$ cat config.mk
export PLATFORM = ihp-sg13g2
export DESIGN_NAME = adder_bist
export DESIGN_NICKNAME = d
export VERILOG_FILES = /design/src/rtl/adder_bist_pkg.sv /design/src/rtl/adder_bist_ref.sv /design/src/rtl/adder_bist.sv
export SDC_FILE = /design/constraint.sdc
export NUM_CORES = 1
export LEC_CHECK = 0
export ABC_AREA = 0
export ABC_CLOCK_PERIOD_IN_PS = 2900
export BUFFER_PORTS_ARGS = -buffer_cell sg13g2_buf_1
export CORE_AREA = 18 18 81 84
export DETAILED_ROUTE_END_ITERATION = 7
export DIE_AREA = 0 0 99 102
export HOLD_SLACK_MARGIN = 0.12
export PLACE_DENSITY = 0.73
export SYNTH_ARGS = -nofsm -noshare
export SYNTH_HDL_FRONTEND = slang
export SYNTH_SLANG_ARGS = --single-unit
$ cat constraint.sdc
create_clock -name clock -period 2.9 [get_ports clock]
set_clock_uncertainty 0.15 [all_clocks]
set_input_delay 0.58 -clock clock [delete_from_list [all_inputs] [get_ports clock]]
set_output_delay 0.58 -clock clock [all_outputs]
set_load 0.1 [all_outputs]
$ cat src/rtl/adder_bist_pkg.sv
// Shared types for the adder BIST: FSM state encoding and default operand width.
// Imported by the sequencer and the golden adder.
package adder_bist_pkg;

    localparam int N_DEFAULT = 2;

    typedef enum logic [1:0] {
        IDLE   = 2'd0,
        DRIVE  = 2'd1,
        SAMPLE = 2'd2,
        DONE   = 2'd3
    } state_t;

endpackage

$ cat src/rtl/adder_bist_ref.sv
// Golden N-bit adder producing an N+1-bit sum; purely combinational, zero latency.
module adder_ref
    import adder_bist_pkg::*;
#(
    parameter int N = N_DEFAULT
) (
    input  logic [N-1:0] a,
    input  logic [N-1:0] b,
    output logic [N:0]   sum
);

    assign sum = {1'b0, a} + {1'b0, b};

endmodule

$ cat src/rtl/adder_bist.sv
// Exhaustive BIST sweep of an external N-bit adder: two cycles per vector (drive, sample),
// logging mismatch count and first failing operands; start is ignored mid-sweep.
module adder_bist
    import adder_bist_pkg::*;
#(
    parameter int N = N_DEFAULT
) (
    input  logic           clock,
    input  logic           reset,
    input  logic           start,
    output logic [N-1:0]   A,
    output logic [N-1:0]   B,
    input  logic [N-1:0]   S,
    input  logic           Cout,
    output logic           busy,
    output logic           done,
    output logic           pass,
    output logic [2*N:0]   err_count,
    output logic           fail_valid,
    output logic [N-1:0]   fail_A,
    output logic [N-1:0]   fail_B
);

    localparam logic [2*N-1:0] IDX_ONE = (2*N)'(1);
    localparam logic [2*N:0]   ERR_ONE = (2*N+1)'(1);

    state_t          state_q, state_d;
    logic [2*N-1:0]  idx_q, idx_d;
    logic [2*N:0]    err_q, err_d;
    logic            fail_vld_q, fail_vld_d;
    logic [N-1:0]    fail_a_q, fail_a_d;
    logic [N-1:0]    fail_b_q, fail_b_d;

    logic [N:0]      golden_sum;
    logic            mismatch;

    adder_ref #(.N(N)) u_adder_ref (
        .a   (A),
        .b   (B),
        .sum (golden_sum)
    );

    // Operands come straight from the index flops, so they cannot move between DRIVE and SAMPLE.
    assign A        = idx_q[2*N-1:N];
    assign B        = idx_q[N-1:0];
    assign mismatch = ({Cout, S} != golden_sum);

    always_comb begin
        state_d    = state_q;
        idx_d      = idx_q;
        err_d      = err_q;
        fail_vld_d = fail_vld_q;
        fail_a_d   = fail_a_q;
        fail_b_d   = fail_b_q;
        unique case (state_q)
            IDLE, DONE: begin
                if (start) begin
                    state_d    = DRIVE;
                    idx_d      = '0;
                    err_d      = '0;
                    fail_vld_d = 1'b0;
                    fail_a_d   = '0;
                    fail_b_d   = '0;
                end
            end
            DRIVE: begin
                state_d = SAMPLE;
            end
            SAMPLE: begin
                if (mismatch) begin
                    err_d = err_q + ERR_ONE;
                    if (!fail_vld_q) begin
                        fail_vld_d = 1'b1;
                        fail_a_d   = A;
                        fail_b_d   = B;
                    end
                end
                // Last vector leaves idx at all-ones so A/B hold max+max while DONE.
                if (&idx_q) begin
                    state_d = DONE;
                end else begin
                    idx_d   = idx_q + IDX_ONE;
                    state_d = DRIVE;
                end
            end
            default: begin
                state_d = IDLE;
            end
        endcase
    end

    always_ff @(posedge clock) begin
        if (reset) begin
            state_q    <= IDLE;
            idx_q      <= '0;
            err_q      <= '0;
            fail_vld_q <= 1'b0;
            fail_a_q   <= '0;
            fail_b_q   <= '0;
        end else begin
            state_q    <= state_d;
            idx_q      <= idx_d;
            err_q      <= err_d;
            fail_vld_q <= fail_vld_d;
            fail_a_q   <= fail_a_d;
            fail_b_q   <= fail_b_d;
        end
    end

    assign busy       = (state_q == DRIVE) || (state_q == SAMPLE);
    assign done       = (state_q == DONE);
    assign pass       = done && (err_q == '0);
    assign err_count  = err_q;
    assign fail_valid = fail_vld_q;
    assign fail_A     = fail_a_q;
    assign fail_B     = fail_b_q;

endmodule

### After elaboration in Yosys (flattened, before gate mapping)

Index checks and enable logic that the tools add are counted.

* equal/unequal tests: 8
* reductions and logical operators: 10
* mux-type cells: 19
* $add $sub $neg: 3

Operator list (count)
* 2-to-1 mux 2 bit: 7
* 2-to-1 mux 5 bit: 2
* case mux 5 bit (2 select lines): 1
* 2-to-1 mux 4 bit: 2
* inequality test 2 bit (second input constant): 4
* case mux 2 bit (2 select lines): 2
* case mux 4 bit (2 select lines): 1
* AND reduction 4 bit: 2
* case mux 2 bit (3 select lines): 1
* AND reduction 3 bit: 2
* adder 5 x 1 -> 5 bit (second input constant): 1
* zero test 5 bit: 1
* adder 4 x 1 -> 4 bit (second input constant): 1
* equality test 2 bit (second input constant): 2
* adder 2 x 2 -> 3 bit: 1
* inequality test 3 bit: 1
* equality test 2 x 1 -> 1 bit (second input constant): 1
* zero test 2 bit: 1
* 2-to-1 mux 1 bit: 2
* case mux 1 bit (2 select lines): 1
* nonzero test 2 bit: 1
* OR reduction 2 bit: 1
* logical AND 1 bit: 1
* logical OR 1 bit: 1

* output and inout bits: 17
* word-level logic and storage cells: 46
* input port bits: 6
* bits in registers: 16

### Logic depth before layout (Yosys ltp)

Gate-level depths: netlist of the first run.

* word-level depth: 4
* mapped depth: 7
* depth with buffers taken out: 6

### Modules after synthesis

From an unflattened synthesis of the first run, not the netlist that was laid out.

* cell total of the unflattened synthesis: 117
* area total of the unflattened synthesis: 1790.7 µm²

By module, submodules not included
* adder_bist: cells an instance 110, instances 1, area an instance 1716.3 µm², sequential area each 783.8 µm²
* adder_ref: cells an instance 7, instances 1, area an instance 74.4 µm², sequential area each 0.0 µm²

### Least setup slack after synthesis of the first run

OpenSTA, ideal clock, no wires.

* path type: register to output
* start: register state_q[0]
* end: output pass
* cell stages (with the launch flop): 4
* required time: 2170 ps
* data arrival time: 1191 ps
* setup slack: 979 ps
* path buffers: 1
* cell sequence: dfrbpq_1 -> buf_1 -> and2_1 -> and3_1

* word-level cells in the longest chain between the ends: 2

RTL lines
* from (decl): line adder_bist.sv:27 `state_t state_q, state_d;`
* from (signal assigned): line adder_bist.sv:101 `state_q <= state_d;`
* equality test 2 bit: line adder_bist.sv:111 `assign done = (state_q == DONE);`
* via done: line adder_bist.sv:16 `output logic done,`
* logical AND 1 bit: line adder_bist.sv:112 `assign pass = done && (err_q == '0);`
* to (decl): line adder_bist.sv:17 `output logic pass,`

The timed path passes the listed nets, and every way through them passes these cells.

### Final worst setup path of the first run

* start: register state_q[1]
* end: output pass

* word-level cells in the longest chain between the ends: 2

RTL lines (line)
* equality test 2 bit: adder_bist.sv:111
* logical AND 1 bit: adder_bist.sv:112

No other way between the ends.

==> summary.txt, run 1 <==
Routing
  – Metal2 WL: roughly 1800 um
  – Routed WL per cell: 21.0 um
  – First DRT Iteration DRCs: 61
  – Vias/cell: 5.70
  – DR DRC count: 0
  – Routed vias: 895
  – Metal4 wire length: 105 um
  – Post-Route WL: 3300 um
  – DRT antenna net count: 0
  – Drt pass-1 iters: 6
  – DR WL Metal3: ~1400 um

Critical path
  – Startpoint types: flop
  – CP Capture Type: primary output
  – Reg2Reg Capture Point: err_count[4]
  – CP Max Fanout: 8
  – Worst EP required: 2.17 ns
  – Worst reg2reg path startpoint: idx_q[0]
  – R2R cell count: 8
  – WS Path Type: reg -> out
  – WP data arrival: 1.16 ns
  – Reg2reg setup slack: ~1.3 ns

GRT
  – Largest net degree at the start of global routing: 9
  – Global-route wire length before repair: 5670 um
  – Gr usage total: a little over 5%
  – Initial antenna violation count: 0
  – Vias in the first global route: 920
  – Gr ovfl total: 0

Clock tree
  – Post-CTS Setup Inserts: 0
  – Clock Sinks: 16
  – Root Driver: buf_2
  – Clock latency on the worst-skew pair: approximately 0.18 ns
  – H-tree depth: 2
  – CTS tree: done
  – Num CTS Buffers: 5
  – Clk slew on worst S/H paths: 0.05 ns
  – CTS Hold Bufs: 0
  – Maximum clock path buffer count: 2
  – Post-cts gate resize count: 0

Logic synthesis
  – XOR/XNOR Fraction of Synth Area: 5.10%
  – Post-synthesis compound-gate area fraction: between 15 and 20%
  – Prevailing post-synth register cell: dfrbpq_1
  – Post-synthesis register bit count: 16
  – Synth cell types: 26
  – Sequential area share after synthesis: 45.9%
  – Yosys warning total: 1
  – Syn Area/Cell: roughly 15 um^2
  – Simple-gate share of the synthesized area: 26.0%
  – Mux share of post-synthesis cell area: 0%
  – Post-Syn Instances: approximately 110
  – Main combinational cell family by area after synthesis: simple AND/OR/NAND/NOR gates
  – Mapped cell area: between 0.0015 and 0.002 mm^2

Floorplanning
  – Initial core utilization: a little over two fifths
  – Num rows: 17
  – Die height: 102 um
  – Tap cells: 0
  – Die Wd: 99 um
  – # IOs: 23
  – Total core area: 0.00401 mm^2
  – Die ar.: 0.0101 mm^2

Final layout
  – Antenna diodes: 0
  – Post-Layout Cell Count: between 150 and 200
  – Share of layout cells above drive strength 1: 4.46%
  – Filler cells: 244
  – Nets@finish: 165
  – Area grow syn2layout: 17.6%

Min path
  – Hold Crit Depth: 2
  – Hold_sp: fail_B[1]
  – HP Class: reg -> reg
  – Hold path endpoint: fail_B[1]

STA
  – Max-fanout violation count: 0
  – FMAX: around 0.53 GHz
  – Final setup fails: 0
  – Fin crit share: 65.1%
  – Final Critical Period: roughly 1.9 ns
  – Worst slew margin relative to its limit: 83.0%
  – Worst Max-Slew Pin Slew: 0.426 ns
  – RSZ-0062 raised after global routing: false
  – Final Hold Fails: 0
  – Post-Route Setup TNS: 0 ns
  – Slew Limit Fails: 0

Run status
  – Outcome: finished, final reports clean

Placement
  – Routability cong.: 0.496
  – # placed instances: 152
  – Port bufs: 22
  – DPL Wire Length: between 2000 and 3000 um

Run
  – Max capacitance violation total: 0

Pwr
  – Power per Cell Area: 231 mW/mm^2
  – Peak supply drop: 1590 uV
  – Leakage power: 131 nW
-- cell type report --
type,count,area [um^2],area share (%)
repair buffers,28,203,10.1
inverters,10,54.4,2.71
tie cells,16,116,5.78
flip-flops and latches,16,784,39.0
multi-input cells,82,806,40.1
clock buffers,5,45.4,2.26
-- through the flow --
stage | utilization (%) | power, mW | cell area [um^2] | hold slack [ns] | setup slack [ns]
2_1_floorplan | - | 0.373 | 1820 | 0.212 | 0.979
3_3_place_gp | 49.0 | 0.386 | 1960 | 0.141 | 1.05
3_5_place_dp | 49.0 | 0.388 | 1960 | 0.138 | 1.02
4_1_cts | 50.1 | 0.470 | 2010 | 0.155 | 0.990
5_1_grt | 50.1 | 0.489 | 2010 | 0.179 | 0.911
6_report | 50.1 | 0.465 | 2010 | 0.149 | 1.01
-- placed cells by master, fill, tap and decap left out, types with 2 or more instances in the layout --
cell type,synthesis,layout
nand4_1,6,6
nor2_1,12,12
dfrbpq_1,16,16
nor2b_1,2,2
tiehi,1,16
nand2_1,9,9
o21ai_1,9,9
inv_1,10,10
a22oi_1,2,2
a221oi_1,4,4
nor3_1,5,5
and2_1,4,4
xnor2_1,5,5
buf_2,2,5
buf_1,2,28
a21oi_1,11,11
and3_1,4,4
nor4_1,2,2
-- power breakdown --
group,internal [mW],switching (mW),total [mW]
Sequential,0.306,0.00353,0.309
Combinational,0.0176,0.0572,0.0748
Clock,0.0341,0.0466,0.0808
-- cell usage after synthesis, types with 2 or more instances --
cell      number  area share (%)
dfrbpq_1      16              46
nor2_1        12             5.1
a21oi_1       11             5.8
inv_1         10             3.2
nand2_1        9             3.8
o21ai_1        9             4.8
nand4_1        6             3.8
nor3_1         5             2.7
xnor2_1        5             4.3
a221oi_1       4             3.4
and2_1         4             2.1
and3_1         4             3.0
a22oi_1        2             1.3
buf_1          2            0.85
buf_2          2             1.1
nor2b_1        2             1.1
nor4_1         2             1.3
-- critical path, cell delays in order, from the launching register on --
cell	delay (ns)
dfrbpq_1	0.20
buf_1	0.15
and2_1	0.15
and3_1	0.13
buf_1	0.34
-- worst max path at each step --
| stage | start | to | cells after the start |
|---|---|---|---|
| 6_report | state_q[1] | pass | 4 |
| 3_5_place_dp | S[0] | err_count[2] | 8 |
| 4_1_cts | state_q[1] | pass | 4 |
| 2_1_floorplan | state_q[0] | pass | 3 |
| 3_3_place_gp | S[1] | err_count[4] | 8 |
| 5_1_grt | state_q[1] | pass | 4 |
-- state kept, by name, summed over array words and instances (netlist names) --
| register | flops |
|---|---|
| fail_A | 2 |
| state_q | 2 |
| fail_valid | 1 |
| idx_q | 4 |
| err_count | 5 |
| fail_B | 2 |
-- cells by family after synthesis --
| kind of cell | Yosys count |
|---|---|
| and+or+nand+nor | 49 |
| AOI/OAI and AO/OA | 27 |
| DFF | 16 |
| buffers and inverters | 15 |
| xor gates and xnor gates | 6 |
| other | 1 |
-- layer usage --
layer   vias up  part of all wire [%]  global-route usage, %
Metal1      477                     -                      -
Metal4        0                   3.2                 0.0940
Metal2      392                    56                   13.5
Metal3       26                    41                   7.73
Metal5        -                     0                      0
Power figures use the tool's default switching activity.
==> run 2: changes to the inputs <==
--- a/config.mk
+++ b/config.mk
@@ -5,14 +5,14 @@
 export SDC_FILE = /design/constraint.sdc
 export NUM_CORES = 1
 export LEC_CHECK = 0
-export ABC_AREA = 0
-export ABC_CLOCK_PERIOD_IN_PS = 2900
+export ABC_AREA = 1
+export ABC_CLOCK_PERIOD_IN_PS = 1900
 export BUFFER_PORTS_ARGS = -buffer_cell sg13g2_buf_1
 export CORE_AREA = 18 18 81 84
 export DETAILED_ROUTE_END_ITERATION = 7
 export DIE_AREA = 0 0 99 102
 export HOLD_SLACK_MARGIN = 0.12
-export PLACE_DENSITY = 0.73
+export PLACE_DENSITY = 0.74
 export SYNTH_ARGS = -nofsm -noshare
 export SYNTH_HDL_FRONTEND = slang
 export SYNTH_SLANG_ARGS = --single-unit
==> constraint.sdc (replaced) <==
create_clock -name clock -period 1.9 [get_ports clock]
set_clock_uncertainty 0.15 [all_clocks]
set_input_delay 0.38 -clock clock [delete_from_list [all_inputs] [get_ports clock]]
set_output_delay 0.38 -clock clock [all_outputs]
set_load 0.1 [all_outputs]
==> run 2 against run 1 <==
  * Count of clock-buffer cells in the layout stayed put
  * Clock power is 55% higher
  * First-iteration DRC count is 15% lower
  * Via count is 0.56% lower
  * Sequential power is 59% higher
  * Area after synthesis is 1.8% higher
  * Combinational power is 110% higher
  * Critical path depth stayed put
  * Worst setup slack worse by 0.70 ns
  * Critical endpoint unchanged
  * Largest cell class unchanged
==> summary.txt, run 2 <==
Clock tree
  – Post-CTS Setup Inserts: 0 (unchanged)
  – Num CTS Buffers: 5 (unchanged)
  – Post-cts gate resize count: 0 (unchanged)
  – Clk slew on worst S/H paths: 0.05 ns (about the same)
  – Clock Sinks: 16 (unchanged)
  – CTS tree: done
  – Root Driver: buf_2
  – CTS Hold Bufs: 0 (unchanged)
  – Clock latency on the worst-skew pair: 0.19 ns (about the same)
  – H-tree depth: 2 (unchanged)
  – Maximum clock path buffer count: 2 (unchanged)

STA
  – Final Critical Period: 1.59 ns
  – Max-fanout violation count: 0 (unchanged)
  – Final Hold Fails: 0 (unchanged)
  – RSZ-0062 raised after global routing: false
  – Fin crit share: ~83%
  – Post-Route Setup TNS: 0 ns (unchanged)
  – Worst slew margin relative to its limit: 83.0% (about the same)
  – Slew Limit Fails: 0 (unchanged)
  – FMAX: around 0.63 GHz
  – Worst Max-Slew Pin Slew: 0.425 ns (-0.000626 ns)
  – Hold slack final: 0.179 ns (+0.0299 ns)
  – Final setup fails: 0 (unchanged)

Floorplanning
  – Tap cells: 0 (unchanged)
  – Die height: 102 um (unchanged)
  – Total core area: 0.00401 mm^2 (unchanged)
  – # IOs: 23 (unchanged)
  – Initial core utilization: 43.3% (+0.77 points)
  – Die Wd: 99 um (unchanged)
  – Die ar.: 0.0101 mm^2 (unchanged)
  – Num rows: 17 (unchanged)

Run
  – Max capacitance violation total: 0 (unchanged)

Logic synthesis
  – Syn Area/Cell: 13.8 um^2 (-7.9%)
  – Yosys top cell area share: 45.1% (-0.82 points)
  – Area leader, netlist: dfrbpq_1
  – Synth cell count leaders: nand2_1, dfrbpq_1, a21oi_1, nand3_1
  – Post-synthesis register bit count: 16 (unchanged)
  – Sequential area share after synthesis: 45.1% (-0.82 points)
  – Yosys warning total: 1 (unchanged)
  – Prevailing post-synth register cell: dfrbpq_1
  – Main combinational cell family by area after synthesis: simple AND/OR/NAND/NOR gates
  – Mapped cell area: 0.00174 mm^2 (+1.8%)
  – Dominant cells by area after synthesis: dfrbpq_1, nand2_1, a21oi_1, nand3_1, xnor2_1
  – Simple-gate share of the synthesized area: 33.7% (+7.7 points)
  – XOR/XNOR Fraction of Synth Area: 5.85% (+0.74 points)
  – Count leader, synth: nand2_1
  – Mux share of post-synthesis cell area: 0% (unchanged)
  – Post-synthesis compound-gate area fraction: 8.04% (-8.0 points)
  – Synth cell types: 22 (-15%)
  – Post-Syn Instances: 126 (+11%)

Critical path
  – Startpoint types: flop
  – CP Capture Type: primary output
  – Worst EP required: 1.37 ns (-0.80 ns)
  – Crit path launch: err_count[0]
  – WP data arrival: 1.06 ns (-0.10 ns)
  – CP Max Fanout: 5 (-3)
  – Worst reg2reg path startpoint: idx_q[1]
  – R2R cell count: 9 (+1)
  – WS Path Type: reg -> out

GRT
  – Initial antenna violation count: 0 (unchanged)
  – Largest net degree at the start of global routing: 9 (unchanged)
  – Gr usage total: 5.09% (-0.094 points)
  – Global-route wire length before repair: 5500 um (-2.9%)
  – Vias in the first global route: 901 (-2.1%)
  – Gr ovfl total: 0 (unchanged)

Final layout
  – Antenna diodes: 0 (unchanged)
  – Max reg flops: 5 (unchanged)
  – Nets@finish: 176 (+6.7%)
  – Area grow syn2layout: 18.4%
  – Final Util: 51.3% (+1.2 points)
  – Share of layout cells above drive strength 1: 10.1% (+5.7 points)
  – Commonest non-fill, non-tap cell in the layout: nand2_1
  – Commonest cells after routing, fill and taps aside: nand2_1, buf_1, dfrbpq_1, tiehi

Pwr
  – Power per Cell Area: 375 mW/mm^2 (+62%)
  – Leakage power: 126 nW (-3.9%)
  – Peak supply drop: 6850 uV (+330%)

Routing
  – Routed vias: 890 (-0.56%)
  – Metal2 WL: 1830 um (-0.65%)
  – DRT antenna net count: 0 (unchanged)
  – Drt pass-1 iters: 4 (-2)
  – Metal4 wire length: 21 um (-80%)
  – DR DRC count: 0 (unchanged)
  – Post-Route WL: 3200 um (-2.9%)
  – Routed WL per cell: 19.1 um (-9.2%)
  – DR WL Metal3: 1350 um (+0.22%)
  – Vias/cell: 5.30 (-7.1%)
  – First DRT Iteration DRCs: 52 (-15%)

Placement
  – Port bufs: 22 (unchanged)
  – Routability cong.: 0.481 (-2.9%)
  – DPL Wire Length: 2610 um (+0.32%)

Run status
  – Outcome: finished, final reports clean

Min path
  – HP Class: reg -> reg
  – Hold_sp: fail_valid
  – Hold Crit Depth: 2 (unchanged)
==> run 2: cell types whose count changed after synthesis, sizes merged, moves of 2 or more <==
cell | previous run | this run
nand3 | 1 | 11
nand4 | 6 | 4
nand2 | 9 | 31
a221oi | 4 | 0
inv | 10 | 14
nand2b | 1 | 4
a22oi | 2 | 0
o21ai | 9 | 3
and3 | 4 | 0
and2 | 4 | 0
buf | 5 | 3
nor2b | 3 | 6
nor2 | 12 | 9
==> run 2: where the power goes <==
group | total (mW) | internal [mW] | switching, mW
Clock | 0.125 | 0.0520 | 0.0732
Sequential | 0.490 | 0.478 | 0.0119
Combinational | 0.156 | 0.0382 | 0.118
Total | 0.771 | 0.568 | 0.203
==> run 2: path summary, 6_finish.rpt <==
path | slack [ns] | to
worst min-delay path | 0.18 | fail_valid
worst max register to register | 0.43 | err_count[2]
worst min register to register | 0.18 | fail_valid
worst max-delay path | 0.31 | pass
==> run 2: cell type report <==
class | instances | area, um^2
multi-input combinational | 92 | 838
inverter | 14 | 90.7
tie | 16 | 116
clock buffer | 5 | 45.4
fill | 254 | 1950
sequential | 16 | 784
timing repair buffer | 25 | 183
==> run 2: per-stage QoR <==
stage / setup slack (ns) / instances / cell area, um^2 / total power [mW]
3_5_place_dp: 0.434 / 163 / 2010 / 0.653
2_1_floorplan: 0.0921 / 141 / 1860 / 0.625
6_report: 0.315 / 168 / 2060 / 0.771
3_3_place_gp: 0.505 / 163 / 2010 / 0.649
5_1_grt: 0.218 / 168 / 2060 / 0.805
4_1_cts: 0.294 / 168 / 2060 / 0.777
==> run 2: critical path: stages (launching register included) <==
cell and delay [ns]:
dfrbpq_1 0.22, nor2_1 0.11, nand2_1 0.08, nor4_2 0.09, buf_1 0.37
==> run 2: kinds of logic after synthesis <==
kind of cell / Yosys count
compound gates: 15
xor+xnor: 7
buf+inv: 17
flops: 16
other cells: 1
simple gates: 70
==> run 2: per-layer routing <==
| layer | global-route usage, % | part of all wire, % | up-vias |
|---|---|---|---|
| Metal4 | 0 | 0.66 | 0 |
| Metal3 | 7.58 | 42 | 13 |
| Metal2 | 13.4 | 57 | 388 |
| Metal5 | 0 | 0 | - |
| Metal1 | - | - | 489 |
==> run 3: changes to the inputs <==
--- a/config.mk
+++ b/config.mk
@@ -6,7 +6,7 @@
 export NUM_CORES = 1
 export LEC_CHECK = 0
 export ABC_AREA = 1
-export ABC_CLOCK_PERIOD_IN_PS = 1900
+export ABC_CLOCK_PERIOD_IN_PS = 1500
 export BUFFER_PORTS_ARGS = -buffer_cell sg13g2_buf_1
 export CORE_AREA = 18 18 81 84
 export DETAILED_ROUTE_END_ITERATION = 7
==> constraint.sdc (replaced) <==
create_clock -name clock -period 1.5 [get_ports clock]
set_clock_uncertainty 0.15 [all_clocks]
set_input_delay 0.3 -clock clock [delete_from_list [all_inputs] [get_ports clock]]
set_output_delay 0.3 -clock clock [all_outputs]
set_load 0.1 [all_outputs]
==> run 3 against run 2 <==
  * Combinational power rose by 31%
  * Clock power rose by 52%
  * Highest routed layer is now Metal5
  * Largest cell class unchanged
  * Count of clock-buffer cells in the layout rose by 3
  * Sequential share of layout area fell by 1.1 points
  * Non-clock buffer count rose by 4
==> summary.txt, run 3 (synthesis results as in run 2) <==
Run status
  – Outcome: finished, final reports clean

STA
  – Final Critical Period: about 1.4 ns
  – Worst Max-Slew Pin Slew: 0.423 ns (-0.00225 ns)
  – Worst slew margin relative to its limit: 83.1% (+0.090 points)
  – Fin crit share: 90.3%
  – RSZ-0062 raised after global routing: false
  – Hold slack final: 0.178 ns (-0.00141 ns)
  – Final Hold Fails: 0 (unchanged)
  – Final setup fails: 0 (unchanged)
  – Slew Limit Fails: 0 (unchanged)
  – Post-Route Setup TNS: 0 ns (unchanged)
  – FMAX: roughly 0.74 GHz
  – Max-fanout violation count: 0 (unchanged)

Critical path
  – WS Path Type: reg -> reg
  – Reg2reg setup slack: 0.15 ns (-0.28 ns)
  – CP Capture Type: flop
  – Startpoint types: flop
  – CP Max Fanout: 7 (+2)
  – WP data arrival: 1.26 ns (+0.20 ns)
  – Worst EP required: 1.41 ns (+0.04 ns)

Placement
  – DPL Wire Length: 2590 um (-0.74%)
  – Routability cong.: 0.473 (-1.7%)
  – Port bufs: 22 (unchanged)

Floorplanning
  – Initial core utilization: 43.3% (unchanged)
  – # IOs: 23 (unchanged)
  – Num rows: 17 (unchanged)
  – Total core area: 0.00401 mm^2 (unchanged)
  – Die height: 102 um (unchanged)
  – Die ar.: 0.0101 mm^2 (unchanged)
  – Die Wd: 99 um (unchanged)
  – Tap cells: 0 (unchanged)

GRT
  – Global-route wire length before repair: 5440 um (-1.0%)
  – Vias in the first global route: 870 (-3.4%)
  – Gr usage total: 5.05% (-0.042 points)
  – Largest net degree at the start of global routing: 9 (unchanged)
  – Initial antenna violation count: 0 (unchanged)
  – Gr ovfl total: 0 (unchanged)

Final layout
  – Register Area: 798 um^2 (+1.9%)
  – Antenna diodes: 0 (unchanged)
  – Final Util: 53.8% (+2.4 points)
  – Share of layout cells above drive strength 1: 17.1% (+7.0 points)
  – Area grow syn2layout: 24.0%
  – Filler cells: 239 (-5.9%)
  – Multi-input gate area: 846 um^2 (+0.87%)
  – Max reg flops: 5 (unchanged)
  – Commonest cells after routing, fill and taps aside: nand2_1, buf_1, tiehi, nand3_1, a21oi_1
  – Nets@finish: 180 (+2.3%)

Min path
  – HP Class: reg -> reg

Pwr
  – Power per Cell Area: 472 mW/mm^2 (+26%)
  – Peak supply drop: 3240 uV (-53%)
  – Total Power: 1.02 mW (+32%)
  – Leakage power: 123 nW (-1.8%)

Clock tree
  – CTS tree: done
  – H-tree depth: 2 (unchanged)
  – Clock Sinks: 16 (unchanged)
  – Root Driver: buf_2
  – Clock latency on the worst-skew pair: 0.19 ns (about the same)
  – Maximum clock path buffer count: 2 (unchanged)
  – Post-cts gate resize count: 0 (unchanged)
  – Num CTS Buffers: 5 (unchanged)
  – Clk slew on worst S/H paths: 0.06 ns (about the same)

Routing
  – DR DRC count: 0 (unchanged)
  – DRT antenna net count: 0 (unchanged)
  – Post-Route WL: 3230 um (+0.97%)
  – Routed WL per cell: 18.5 um (-3.1%)
  – Routed vias: 883 (-0.79%)
  – Drt pass-1 iters: 4 (unchanged)
  – First DRT Iteration DRCs: 77 (+48%)
  – Vias/cell: 5.05 (-4.8%)

Run
  – Max capacitance violation total: 0 (unchanged)
## run 3: cell count changes in the layout (fill, tap and decap cells not counted), sizes merged
cell         change
dlygate4sd3      +1
buf              +6
## run 3: power by group
group          internal (mW)  switching [mW]  total (mW)
clock                 0.0883           0.101       0.190
combinational         0.0536           0.150       0.204
sequential             0.608          0.0153       0.623
total                  0.750           0.267        1.02
## run 3: critical path: stages, from the launching register on
cell      delay (ns)
dfrbpq_2        0.25
xnor2_1         0.12
nand2_1         0.10
nand3_1         0.06
nand2_1         0.06
nand3_1         0.05
buf_4           0.11
buf_1           0.12
nand3_1         0.10
a21oi_1         0.10
## run 3: what timing repair did
action	4_1_cts	5_1_grt
setup endpoints to repair	0	10
hold buffers	1	0
hold endpoints to repair	1	0
setup buffers	0	2
## run 3: path summary, 6_finish.rpt
check	startpoint	to	cells past startpoint
min reg2reg	err_count[0]	err_count[0]	2
max reg2reg	idx_q[1]	err_count[3]	9
min	err_count[0]	err_count[0]	2
max	idx_q[1]	err_count[3]	9
## run 3: final cells by class
type	count	area share [%]
clock buffers	8	3.11
inverters	14	4.21
multi-input cells	92	39.2
flip-flops and latches	16	37.0
tie cells	16	5.39
repair buffers	29	11.0
## run 3: metrics by stage
step,setup slack [ns],instance area [um^2],std cells
floorplan,-0.0921,1880,141
global placement,0.164,2050,164
detailed placement,0.0904,2050,164
CTS,0.0648,2130,173
global route,0.00606,2160,175
finish,0.145,2160,175
## run 3: layer usage
layer   track usage (%)  routed length [um]  up-vias
Metal4                0                  48        3
Metal3             6.73                1230       10
Metal1                -                   -      498
Metal2             14.2                1950      372
Metal5                0                  14        -
